===== src/rtl/im_fetch_arbiter_if.sv =====
// im_fetch_arbiter_if: requester/memory-side bundle of the instruction memory fetch arbiter
interface im_fetch_arbiter_if;
    logic        req0;
    logic [31:0] addr0;
    logic        req1;
    logic [31:0] addr1;
    logic [31:0] im_d;
    logic [31:0] im_a;
    logic        gnt0;
    logic        gnt1;
    logic        rvalid0;
    logic        rvalid1;
    logic [31:0] rdata;
    logic        busy;

    modport master (
        output req0, addr0, req1, addr1, im_d,
        input  im_a, gnt0, gnt1, rvalid0, rvalid1, rdata, busy
    );

    modport slave (
        input  req0, addr0, req1, addr1, im_d,
        output im_a, gnt0, gnt1, rvalid0, rvalid1, rdata, busy
    );
endinterface


===== src/rtl/im_fetch_arbiter.sv =====
// im_fetch_arbiter: round-robin sharing of one fixed-delay instruction memory port between
// CPU fetch (port 0) and loader/debug (port 1), one access in flight
module im_fetch_arbiter #(
    parameter int WAIT_CYCLES = 10,
    parameter int CW          = 4
) (
    input logic               clk,
    input logic               reset,
    im_fetch_arbiter_if.slave bus
);
    typedef enum logic [1:0] {IDLE, WAIT, DONE} state_t;

    localparam logic [CW-1:0] CNT_INIT = CW'(WAIT_CYCLES - 1);

    state_t        r_state;
    logic [CW-1:0] r_cnt;
    logic          r_owner;
    logic          r_last;
    logic          w_any;
    logic          w_pick;

    // On contention the port that was not served last wins; otherwise whoever asks
    assign w_any  = bus.req0 | bus.req1;
    assign w_pick = (bus.req0 & bus.req1) ? ~r_last : bus.req1;

    always_ff @(posedge clk or posedge reset) begin
        if (reset) begin
            r_state     <= IDLE;
            r_cnt       <= '0;
            r_owner     <= 1'b0;
            r_last      <= 1'b1;
            bus.im_a    <= '0;
            bus.rdata   <= '0;
            bus.gnt0    <= 1'b0;
            bus.gnt1    <= 1'b0;
            bus.rvalid0 <= 1'b0;
            bus.rvalid1 <= 1'b0;
            bus.busy    <= 1'b0;
        end else begin
            bus.gnt0    <= 1'b0;
            bus.gnt1    <= 1'b0;
            bus.rvalid0 <= 1'b0;
            bus.rvalid1 <= 1'b0;
            case (r_state)
                IDLE: begin
                    if (w_any) begin
                        bus.im_a <= w_pick ? bus.addr1 : bus.addr0;
                        bus.gnt0 <= ~w_pick;
                        bus.gnt1 <= w_pick;
                        bus.busy <= 1'b1;
                        r_owner  <= w_pick;
                        r_cnt    <= CNT_INIT;
                        r_state  <= WAIT;
                    end
                end
                WAIT: begin
                    if (r_cnt == '0) r_state <= DONE;
                    else r_cnt <= r_cnt - 1'b1;
                end
                DONE: begin
                    bus.rdata   <= bus.im_d;
                    bus.rvalid0 <= ~r_owner;
                    bus.rvalid1 <= r_owner;
                    bus.busy    <= 1'b0;
                    r_last      <= r_owner;
                    r_state     <= IDLE;
                end
                default: r_state <= IDLE;
            endcase
        end
    end
endmodule


===== src/flat_wrapper.sv =====
// flat-port wrapper written by rule: the top's interface ports become plain ports
module im_fetch_arbiter_flat 
#(
    parameter int WAIT_CYCLES = 10,
    parameter int CW          = 4
)
  (clk, reset, bus_req0, bus_addr0, bus_req1, bus_addr1, bus_im_d, bus_im_a, bus_gnt0, bus_gnt1, bus_rvalid0, bus_rvalid1, bus_rdata, bus_busy);
  im_fetch_arbiter_if bus_i ();
  input logic clk;
  input logic reset;
  input wire logic [$bits(bus_i.req0)-1:0] bus_req0;
  input wire logic [$bits(bus_i.addr0)-1:0] bus_addr0;
  input wire logic [$bits(bus_i.req1)-1:0] bus_req1;
  input wire logic [$bits(bus_i.addr1)-1:0] bus_addr1;
  input wire logic [$bits(bus_i.im_d)-1:0] bus_im_d;
  output wire logic [$bits(bus_i.im_a)-1:0] bus_im_a;
  output wire logic [$bits(bus_i.gnt0)-1:0] bus_gnt0;
  output wire logic [$bits(bus_i.gnt1)-1:0] bus_gnt1;
  output wire logic [$bits(bus_i.rvalid0)-1:0] bus_rvalid0;
  output wire logic [$bits(bus_i.rvalid1)-1:0] bus_rvalid1;
  output wire logic [$bits(bus_i.rdata)-1:0] bus_rdata;
  output wire logic [$bits(bus_i.busy)-1:0] bus_busy;
  assign bus_i.req0 = bus_req0;
  assign bus_i.addr0 = bus_addr0;
  assign bus_i.req1 = bus_req1;
  assign bus_i.addr1 = bus_addr1;
  assign bus_i.im_d = bus_im_d;
  assign bus_im_a = bus_i.im_a;
  assign bus_gnt0 = bus_i.gnt0;
  assign bus_gnt1 = bus_i.gnt1;
  assign bus_rvalid0 = bus_i.rvalid0;
  assign bus_rvalid1 = bus_i.rvalid1;
  assign bus_rdata = bus_i.rdata;
  assign bus_busy = bus_i.busy;
  im_fetch_arbiter #(.WAIT_CYCLES(WAIT_CYCLES), .CW(CW)) u_core (.clk(clk), .reset(reset), .bus(bus_i));
endmodule

===== config.mk =====
export PLATFORM = asap7
export DESIGN_NAME = im_fetch_arbiter_flat
export DESIGN_NICKNAME = d
export VERILOG_FILES = /design/src/rtl/im_fetch_arbiter_if.sv /design/src/rtl/im_fetch_arbiter.sv /design/src/flat_wrapper.sv
export SDC_FILE = /design/constraint.sdc
export NUM_CORES = 1
export LEC_CHECK = 0
export BUFFER_PORTS_ARGS = -buffer_cell BUFx2_ASAP7_75t_R
export CORE_MARGIN = 3
export CORE_UTILIZATION = 50
export CORNER = BC
export CTS_BUF_LIST = BUFx2_ASAP7_75t_R BUFx4_ASAP7_75t_R BUFx8_ASAP7_75t_R
export DETAILED_ROUTE_END_ITERATION = 10
export HOLD_SLACK_MARGIN = 10.0
export PLACE_DENSITY = 0.9
export SETUP_SLACK_MARGIN = 2.0
export SLEW_MARGIN = 25
export SYNTH_ARGS = -nofsm -noshare
export SYNTH_HDL_FRONTEND = slang
export SYNTH_SLANG_ARGS = --single-unit

===== constraint.sdc =====
# times in ps, capacitances in fF
create_clock -name clk -period 340 [get_ports clk]
set_input_delay 68 -clock clk [delete_from_list [all_inputs] [get_ports clk]]
set_output_delay 68 -clock clk [all_outputs]
set_load 0.5 [all_outputs]

==> results of run 1 <==
-- cells by family (layout without fill, tap and decap cells) --
group / after synthesis / after routing / synth area share
AO/OA/AOI/OAI: 108 / 108 / 0.265
buffers and inverters: 99 / 267 / 0.107
flip-flops: 77 / 77 / 0.592
other: 1 / 77 / 0.000888
AND/OR/NAND/NOR: 19 / 19 / 0.0355
-- per-layer routing --
metal	share of wire	wire length, um
M7	0	0
M2	0.27	418
M6	0	0
M3	0.38	592
M4	0.24	373
M5	0.11	165
-- final cells by class --
type | instances | area share
repair buffers | 173 | 0.189
clock inverters | 4 | 0.00522
tie cells | 77 | 0.0503
inverters | 78 | 0.0511
clock buffers | 12 | 0.0176
flip-flops and latches | 77 | 0.436
well taps | 70 | 0.0305
multi-input cells | 127 | 0.221
-- through the flow --
step	utilization	area, um^2	cells
2_1_floorplan	-	52.6	380
3_3_place_gp	0.701	65.5	602
3_5_place_dp	0.701	65.5	602
4_1_cts	0.718	67.0	618
5_1_grt	0.718	67.0	618
6_report	0.718	67.0	618
-- registers in the layout, summed over array words and instances (netlist names) --
signal	cells
u_core.bus.gnt0	1
u_core.bus.busy	1
u_core.r_last	1
u_core.r_state	2
u_core.bus.gnt1	1
u_core.bus.im_a	32
u_core.bus.rvalid0	1
u_core.bus.rdata	32
u_core.bus.rvalid1	1
u_core.r_cnt	4
u_core.r_owner	1
-- worst max-delay path by stage --
stage                            from         endpoint  slack (ps)  depth (start not counted)
floorplan                       reset    u_core.r_last          70                          1
global placement             bus_req1  u_core.r_cnt[0]         106                          4
detailed placement           bus_req1  u_core.r_cnt[0]         103                          4
CTS                 u_core.r_state[1]  u_core.r_cnt[0]         112                          4
global route        u_core.r_state[1]  u_core.r_cnt[0]          95                          4
finish              u_core.r_state[1]  u_core.r_cnt[0]         103                          4
-- cell usage after synthesis --
library cell  number
AND2x2             4
AND2x4             1
AND3x1             7
AND5x1             1
AO21x1            33
AO221x1            1
AO222x2           32
AOI21x1            3
BUFx2             16
BUFx3              1
BUFx6f             4
DFFASRHQNx1       77
INVx1             78
NAND2x1            4
NOR2x1             1
OA211x2            3
OA21x2            34
OAI21x1            2
OR3x1              1
TIEHIx1            1
-- power groups by stage --
stage | Sequential, mW | Combinational [mW] | Clock, mW
2_1_floorplan | 0.648 | 0.564 | 0
3_3_place_gp | 0.651 | 0.792 | 0
3_5_place_dp | 0.656 | 0.808 | 0
4_1_cts | 0.645 | 0.810 | 0.206
5_1_grt | 0.651 | 0.846 | 0.218
6_report | 0.644 | 0.801 | 0.204
==> results.txt, run 1 <==
status = completed
slowest stage cell, crit path = OA211x2
Die X = 15.9 um
Min Hold Slack = 31.6 ps
cell family with most CP delay = compound AO/OA/AOI/OAI gates
Clk Latency, worst-skew pair = 46 ps
area taken by multi-input logic gates = 14.8 um^2
FF+latch area = 29.2 um^2
commonest non-fill, non-tap cell in the layout = BUFx2
largest cells by area after synthesis = DFFASRHQNx1 59%, AO222x2 11%, OA21x2 7.0%, INVx1 6.9%, AO21x1 5.9%
Hold Crit Class = in -> reg
Static Leak = 27.5 nW
Root Buffer = BUFx2
max_slew headroom = 0.424
Setup WS post-layout = 103 ps
P&R area growth vs syn = 36.0%
Initial Util = 0.528
Final period util = 0.698
Final TNS setup = 0 ps
Ys Warns = 1
Cell Int Power = 1.11 mW
M4 Usage GRT = 0.0748
Worst Tran Pin Value = 184 ps
#FFs+latches synth = 77
first-pass GRT wire length = 2.21 mm
H-tree depth = 3
# fillers = 506
count of final max-slew check failures = 0
commonest non-fill, non-tap cells in the layout = 177 x BUFx2, 77 x INVx1, 77 x DFFASRHQNx1, 77 x TIEHIx1, 34 x OA21x2
Worst-path clk slew = 31 ps
WL/cell = 2.51 um
Reg-to-Reg Start = u_core.r_state[1]
CTS tree = built
final setup fails = 0
n_diodes = 0
top-area cell type share of the netlist area = 0.592
Crit path largest cell delay = 65 ps
M3 Use GR = 0.115
Die H = 15.9 um
hold depth = 2
Core Area = 93.4 um^2
Synth Cell Area = 49.3 um^2
nets@finish = 643
vias in the first global route = 3909
cell taking the most area after synthesis = DFFASRHQNx1
TritonCTS Buffers = 9
CP required = 373 ps
Detail Route Antenna Nets = 0
worst reg2reg setup slack = 103 ps
DR iter-0 viols = 196
RSZ-0062 raised after global routing = false
Worst setup EP type = register
switching fraction of total power = 0.324
IR drop worst, VDD = 7.78 mV
Sequential Power Share = 0.391
Netlist cell types = 20
CTS resizes = 0
fin crit period = 237 ps
number of port buffers = 168
Max Cap Violations = 0
synthesized instance count = 304
io pins = 169
Net Switching = 0.535 mW
pwr/cell area = 24600 nW/um^2
combinational share of power = 0.486
DPL Wire Length = 1.29 mm
gpl congestion = 0.545
Tot Pwr = 1.65 mW
worst r2r dst = u_core.r_cnt[0]
DRC = 0
Mean Syn Cell Area = 0.162 um^2
Die Area = 254 um^2
critical path type = reg -> reg
Startpoint Class = register
CP bufs+invs = 0
share of cells above drive strength 1 = 0.482
Final Hold Vio Count = 0
Pre-antenna DRT Iters = 4
CTS Hold Bufs = 0
Setup WS pre-CTS = 103 ps
HP Start = bus_addr1[1]
CP arrival = 271 ps
gr busiest metal = M2
Clock Skew = 4.42 ps
largest net degree at the start of global routing = 39
CP Cell Sequence = AND2x4, OAI21x1, OA211x2, AOI21x1
hold path endpoint = u_core.bus.im_a[1]
worst r2r path cells = 4
# rows = 35
total track usage = 0.0712
register area share after synthesis = 0.592
Clock power frac = 0.124
DR vias = 4062
Vias/cell = 6.57
routing usage on M2 = 0.123
clk buf depth = 2
Max Freq = 4210 MHz
# clock sinks = 77
post-CTS setup buffers = 0
crit path max fanout = 38
remaining global-route overflow = 0
Routed WL = 1.55 mm
(Power assumes the default switching activity.)
==> run 2: changes to the inputs <==
CORE_UTILIZATION = 45   (was 50)
PLACE_DENSITY = 0.86   (was 0.9)
clock period = 200 ps   (was 340 ps; I/O delays follow)
==> run 2 against run 1 <==
Setup slack got worse by 85 ps. Maximum frequency increased by 30%. Clock skew decreased by 0.13 ps. Cell area increased by 11%. Total power increased by 72%. Count of clock-buffer cells in the layout unchanged. Flip-flop and latch count unchanged. Routed wire length increased by 10%. Critical path depth unchanged. Non-clock buffer count increased by 101. Die area increased by 6.9%. Largest power group unchanged.
==> results.txt, run 2 (synthesis gave the netlist of run 1 again) <==
status = completed
CTS resizes = 0 (unchanged)
fin crit period = 182 ps (-55.0 ps)
RSZ-0062 raised after global routing = false
Regs by FF count = u_core.bus.im_a (32), u_core.bus.rdata (32), u_core.r_cnt (4)
Detail Route Antenna Nets = 0 (unchanged)
design area = 74.7 um^2 (+11%)
DR WL M3 = 718 um (+21%)
io pins = 169 (unchanged)
Critical path origin = u_core.r_state[1]
Worst-path clk slew = 28 ps (-3 ps)
number of port buffers = 168 (unchanged)
CTS tree = built
# clock sinks = 77 (unchanged)
Die H = 16.5 um (+3.4%)
count of final max-slew check failures = 0 (unchanged)
worst r2r dst = u_core.bus.im_a[26]
Worst Setup EP = u_core.bus.im_a[26]
vias in the first global route = 4486 (+15%)
first-pass GRT wire length = 2.47 mm (+12%)
Initial Util = 0.473 (-0.0544)
slowest stage cell, crit path = DFFASRHQNx1
Die Area = 271 um^2 (+6.9%)
Clock Skew = 4.30 ps (-0.127 ps)
final setup fails = 0 (unchanged)
H-tree depth = 3 (unchanged)
Vias/cell = 6.40 (-2.7%)
# fillers = 481 (-4.9%)
DR vias = 4632 (+14%)
Routed WL = 1.71 mm (+10%)
CP bufs+invs = 1 (+1)
uppermost layer routed = M5
largest net degree at the start of global routing = 38 (-2.6%)
CP arrival = 225 ps (-46 ps)
Max Cap Violations = 0 (unchanged)
Worst Tran Pin Value = 91.8 ps (-92.6 ps)
CP Cell Sequence = AND2x4, OAI21x1, BUFx6f, AO222x2
critical path type = reg -> reg
cell family with most CP delay = compound AO/OA/AOI/OAI gates
nets@finish = 745 (+16%)
commonest non-fill, non-tap cell in the layout = BUFx2
Die X = 16.5 um (+3.4%)
max_slew headroom = 0.713 (+0.289)
worst reg2reg setup slack = 18 ps (-85 ps)
Crit path largest cell delay = 57 ps (-8 ps)
IR drop worst, VDD = 14.1 mV (+81%)
DR iter-0 viols = 203 (+3.6%)
Final TNS setup = 0 ps (unchanged)
placed cell area = 66.2 um^2 (+1.1%)
CP Depth = 4 (unchanged)
Pre-antenna DRT Iters = 4 (unchanged)
DRC = 0 (unchanged)
total track usage = 0.0738 (+0.00258)
Clk Latency, worst-skew pair = 47 ps (about the same)
commonest non-fill, non-tap cells in the layout = 275 x BUFx2, 77 x INVx1, 77 x DFFASRHQNx1, 77 x TIEHIx1, 34 x OA21x2
M4 routed WL = 409 um (+9.7%)
Static Leak = 32.3 nW (+17%)
crit path max fanout = 32 (-16%)
Startpoint Class = register
Core Area = 104 um^2 (+11%)
DPL Wire Length = 1.23 mm (-4.3%)
worst r2r path cells = 4 (unchanged)
clk buf depth = 2 (unchanged)
TritonCTS Buffers = 9 (unchanged)
Hold Crit Class = in -> reg
Final Hold Vio Count = 0 (unchanged)
pwr/cell area = 38000 nW/um^2 (+55%)
# rows = 37 (+5.7%)
Max Freq = 5480 MHz (+30%)
remaining global-route overflow = 0 (unchanged)
share of cells above drive strength 1 = 0.563 (+0.0813)
P&R area growth vs syn = 51.7%
CP required = 243 ps (-131 ps)
Root Buffer = BUFx2
n_diodes = 0 (unchanged)
Worst setup EP type = register
Final period util = 0.912 (+0.214)
WL/cell = 2.36 um (-5.8%)
routed length on M2 = 445 um (+6.5%)
Reg-to-Reg Start = u_core.r_state[1]
gpl congestion = 0.550 (+0.83%)
## run 2: what timing repair did
item                       CTS  global route
hold endpoints to repair    87             0
setup endpoints to repair    0            16
setup buffers                0             0
hold buffers                97             0
## run 2: cell type report
cell class | instances | area (um^2) | area share
inverters | 78 | 3.43 | 0.0459
multi-input cells | 128 | 14.9 | 0.199
flip-flops and latches | 77 | 29.2 | 0.391
repair buffers | 274 | 20.3 | 0.272
clock inverters | 4 | 0.262 | 0.00351
clock buffers | 12 | 1.08 | 0.0144
well taps | 74 | 2.16 | 0.0289
tie cells | 77 | 3.37 | 0.0451
## run 2: report_power, final
| part | internal (mW) | switching [mW] |
|---|---|---|
| sequential | 0.983 | 0.114 |
| combinational | 0.810 | 0.617 |
| clock | 0.120 | 0.197 |
## run 2: metrics by stage
| step | setup slack (ps) | utilization | cells | power [mW] | hold slack, ps |
|---|---|---|---|---|---|
| 6_report | 17.5 | 0.718 | 724 | 2.84 | 16.4 |
| 5_1_grt | 19.3 | 0.718 | 724 | 2.95 | 12.8 |
| 4_1_cts | 9.79 | 0.717 | 723 | 2.84 | 15.4 |
| 3_5_place_dp | 14.1 | 0.636 | 610 | 2.49 | 44.3 |
| 3_3_place_gp | 16.3 | 0.636 | 610 | 2.46 | 43.5 |
| 2_1_floorplan | 38.8 | - | 380 | 2.06 | 41.4 |
## run 2: how the worst min path moves through the flow
| stage | startpoint | to | slack [ps] | cells past startpoint |
|---|---|---|---|---|
| 2_1_floorplan | u_core.r_last | u_core.r_last | 41 | 1 |
| 3_3_place_gp | u_core.r_last | u_core.r_last | 43 | 1 |
| 3_5_place_dp | u_core.r_last | u_core.r_last | 44 | 1 |
| 4_1_cts | bus_im_d[8] | u_core.bus.rdata[8] | 15 | 3 |
| 5_1_grt | bus_im_d[30] | u_core.bus.rdata[30] | 13 | 3 |
| 6_report | bus_im_d[7] | u_core.bus.rdata[7] | 16 | 3 |
## run 2: worst reg2reg max path, stage by stage (launching register included)
cell	delay [ps]
DFFASRHQNx1	57
AND2x4	20
OAI21x1	22
BUFx6f	26
AO222x2	53
## run 2: metal layers
metal,vias up,global-route usage
M7,-,0
M6,0,0
M5,0,0.0362
M4,92,0.0789
M3,481,0.132
M2,2416,0.121
M1,1643,-
==> run 3: changes to the inputs <==
BUFFER_PORTS_ARGS = default   (was -buffer_cell BUFx2_ASAP7_75t_R)
CORE_UTILIZATION = 55   (was 45)
DONT_BUFFER_PORTS = 1   (was default)
PLACE_DENSITY = 0.83   (was 0.86)
clock period = 152 ps   (was 200 ps; I/O delays follow)
==> run 3 against run 2 <==
The flow now finishes with violations (hold timing, setup timing). Clock power is 34% higher. Critical endpoint is now u_core.bus.im_a[28]. Register-to-register slack lost 22 ps. Routed wire length is 17% higher. Cell area decreased by 2.3%. Die area fell by 12%. Global-route usage up 0.42 points.
==> results.txt, run 3 (synthesis gave the netlist of run 1 again) <==
critical path type = reg -> reg
switching fraction of total power = 0.351 (+0.0242)
RSZ-0062 raised after global routing = true
Initial Util = 0.571 (+0.0980)
H-tree depth = 3 (unchanged)
fin util = 0.846 (+0.128)
DPL Wire Length = 1.16 mm (-5.7%)
slowest stage cell, crit path = DFFASRHQNx1
DR WL M3 = 940 um (+31%)
n_diodes = 0 (unchanged)
Final TNS setup = -32.7 ps (-32.7 ps)
Cell Int Power = 2.34 mW (+22%)
Core Area = 86.3 um^2 (-17%)
CP Cell Sequence = AND2x4, OA211x2, BUFx6f, AO222x2
Tot Pwr = 3.61 mW (+27%)
Net Switching = 1.27 mW (+36%)
Critical path origin = u_core.r_state[0]
area taken by multi-input logic gates = 15.0 um^2 (+0.49%)
WL/cell = 2.93 um (+24%)
Clock power frac = 0.117 (+0.005)
TritonCTS Buffers = 9 (unchanged)
pwr/cell area = 49400 nW/um^2 (+30%)
Non-Filler Instances = 682 (-5.8%)
count of final max-slew check failures = 0 (unchanged)
DRC = 0 (unchanged)
max_slew headroom = 0.817 (+0.103)
Die Area = 239 um^2 (-12%)
clk buf depth = 2 (unchanged)
routed length on M2 = 436 um (-2.0%)
Routed WL = 2.00 mm (+17%)
Die H = 15.5 um (-6.1%)
placed cell area = 54.9 um^2 (-17%)
Min Hold Slack = -4.97 ps (-21.4 ps)
Crit path largest cell delay = 49 ps (-8 ps)
design area = 73.0 um^2 (-2.3%)
HP Start = bus_addr1[21]
Startpoint Class = register
remaining global-route overflow = 0 (unchanged)
CTS tree = built
nets@finish = 709 (-4.8%)
Setup WS pre-CTS = 0.492 ps (-13.6 ps)
largest net degree at the start of global routing = 34 (-11%)
io pins = 169 (unchanged)
Worst setup EP type = register
Vias/cell = 7.03 (+9.8%)
crit path max fanout = 14 (-56%)
hold depth = 2 (-1)
vias in the first global route = 3799 (-15%)
Regs by FF count = u_core.bus.im_a (32), u_core.bus.rdata (32), u_core.r_cnt (4)
Static Leak = 32.7 nW (+1.3%)
failing checks = hold timing, setup timing
Max Cap Violations = 0 (unchanged)
commonest non-fill, non-tap cell in the layout = BUFx2
Hold Crit Class = in -> reg
Reg-to-Reg Start = u_core.r_state[0]
Sequential Power Share = 0.403 (+0.017)
status = finished, violations left
gpl congestion = 0.550 (about the same)
fin crit period = 156 ps (-26.3 ps)
worst reg2reg setup slack = -4 ps (-22 ps)
number of port buffers = 0 (-100%)
DR iter-0 viols = 165 (-19%)
Worst Tran Pin Value = 58.7 ps (-33.1 ps)
worst r2r dst = u_core.bus.im_a[28]
# clock sinks = 77 (unchanged)
Worst-path clk slew = 31 ps (+3 ps)
first-pass GRT wire length = 2.31 mm (-6.5%)
share of cells above drive strength 1 = 0.546 (-0.0175)
Setup WS post-layout = -4.19 ps (-21.7 ps)
combinational share of power = 0.479 (-0.023)
Final period util = 1.03 (+0.115)
hold path endpoint = u_core.bus.im_a[21]
Pre-antenna DRT Iters = 5 (+1)
CP arrival = 199 ps (-26 ps)
Final Hold Vio Count = 33 (+33)
total track usage = 0.0780 (+0.00417)
IR drop worst, VDD = 14.5 mV (+2.9%)
# fillers = 263 (-45%)
Clk Latency, worst-skew pair = 48 ps (about the same)
Die X = 15.5 um (-6.1%)
worst r2r path cells = 4 (unchanged)
final setup fails = 16 (+16)
CP required = 195 ps (-47 ps)
commonest non-fill, non-tap cells in the layout = 225 x BUFx2, 77 x DFFASRHQNx1, 77 x TIEHIx1
Clock Skew = 4.22 ps (-0.0735 ps)
Max Freq = 6400 MHz (+17%)
M4 routed WL = 401 um (-2.0%)
P&R area growth vs syn = 48.1%
FF+latch area = 29.2 um^2 (unchanged)
Cells after DPL = 445 (-27%)
Root Buffer = BUFx2
DR vias = 4793 (+3.5%)
# rows = 34 (-8.1%)
Detail Route Antenna Nets = 0 (unchanged)
run 3: worst max-delay path by stage:
stage                                      to  slack [ps]  depth (start not counted)
after floorplan           u_core.bus.im_a[24]          -8                          5
after global placement    u_core.bus.im_a[20]           2                          4
after detailed placement  u_core.bus.im_a[20]         0.5                          4
after CTS                 u_core.bus.im_a[23]        -0.5                          4
after global routing      u_core.bus.im_a[28]          -6                          4
final                     u_core.bus.im_a[28]          -4                          4
run 3: routing by layer:
layer	GRT usage	vias to the layer above
M1	-	1568
M2	0.124	2420
M3	0.143	664
M4	0.0721	139
M5	0.0511	2
M6	0	0
M7	0	-
run 3: cell type report:
cell class / count / share of cell area
Sequential cell: 77 / 0.400
Timing Repair Buffer: 239 / 0.256
Multi-Input combinational cell: 127 / 0.205
Inverter: 78 / 0.0478
Tie cell: 77 / 0.0462
Tap cell: 68 / 0.0272
Clock buffer: 11 / 0.0124
Clock inverter: 5 / 0.00579
run 3: repair_timing:
action | CTS | global route
gates cloned | 2 | 0
hold buffers | 101 | 114
setup endpoints to repair | 31 | 49
gates resized for setup | 8 | 9
pin swaps | 1 | 4
setup buffers | 2 | 2
hold endpoints to repair | 121 | 65
run 3: power by group through the flow:
stage / Combinational (mW) / Sequential [mW] / Clock, mW
2_1_floorplan: 1.27 / 1.45 / 0
3_3_place_gp: 1.44 / 1.45 / 0
3_5_place_dp: 1.47 / 1.46 / 0
4_1_cts: 1.57 / 1.44 / 0.415
5_1_grt: 1.80 / 1.47 / 0.446
6_report: 1.73 / 1.46 / 0.424
run 3: critical path: cells and delay by family, from the launching register on:
family	cells	cell delay, ps
AO/OA/AOI/OAI	2	61
flip-flops	1	49
AND/OR/NAND/NOR	1	20
buffers and inverters	1	19
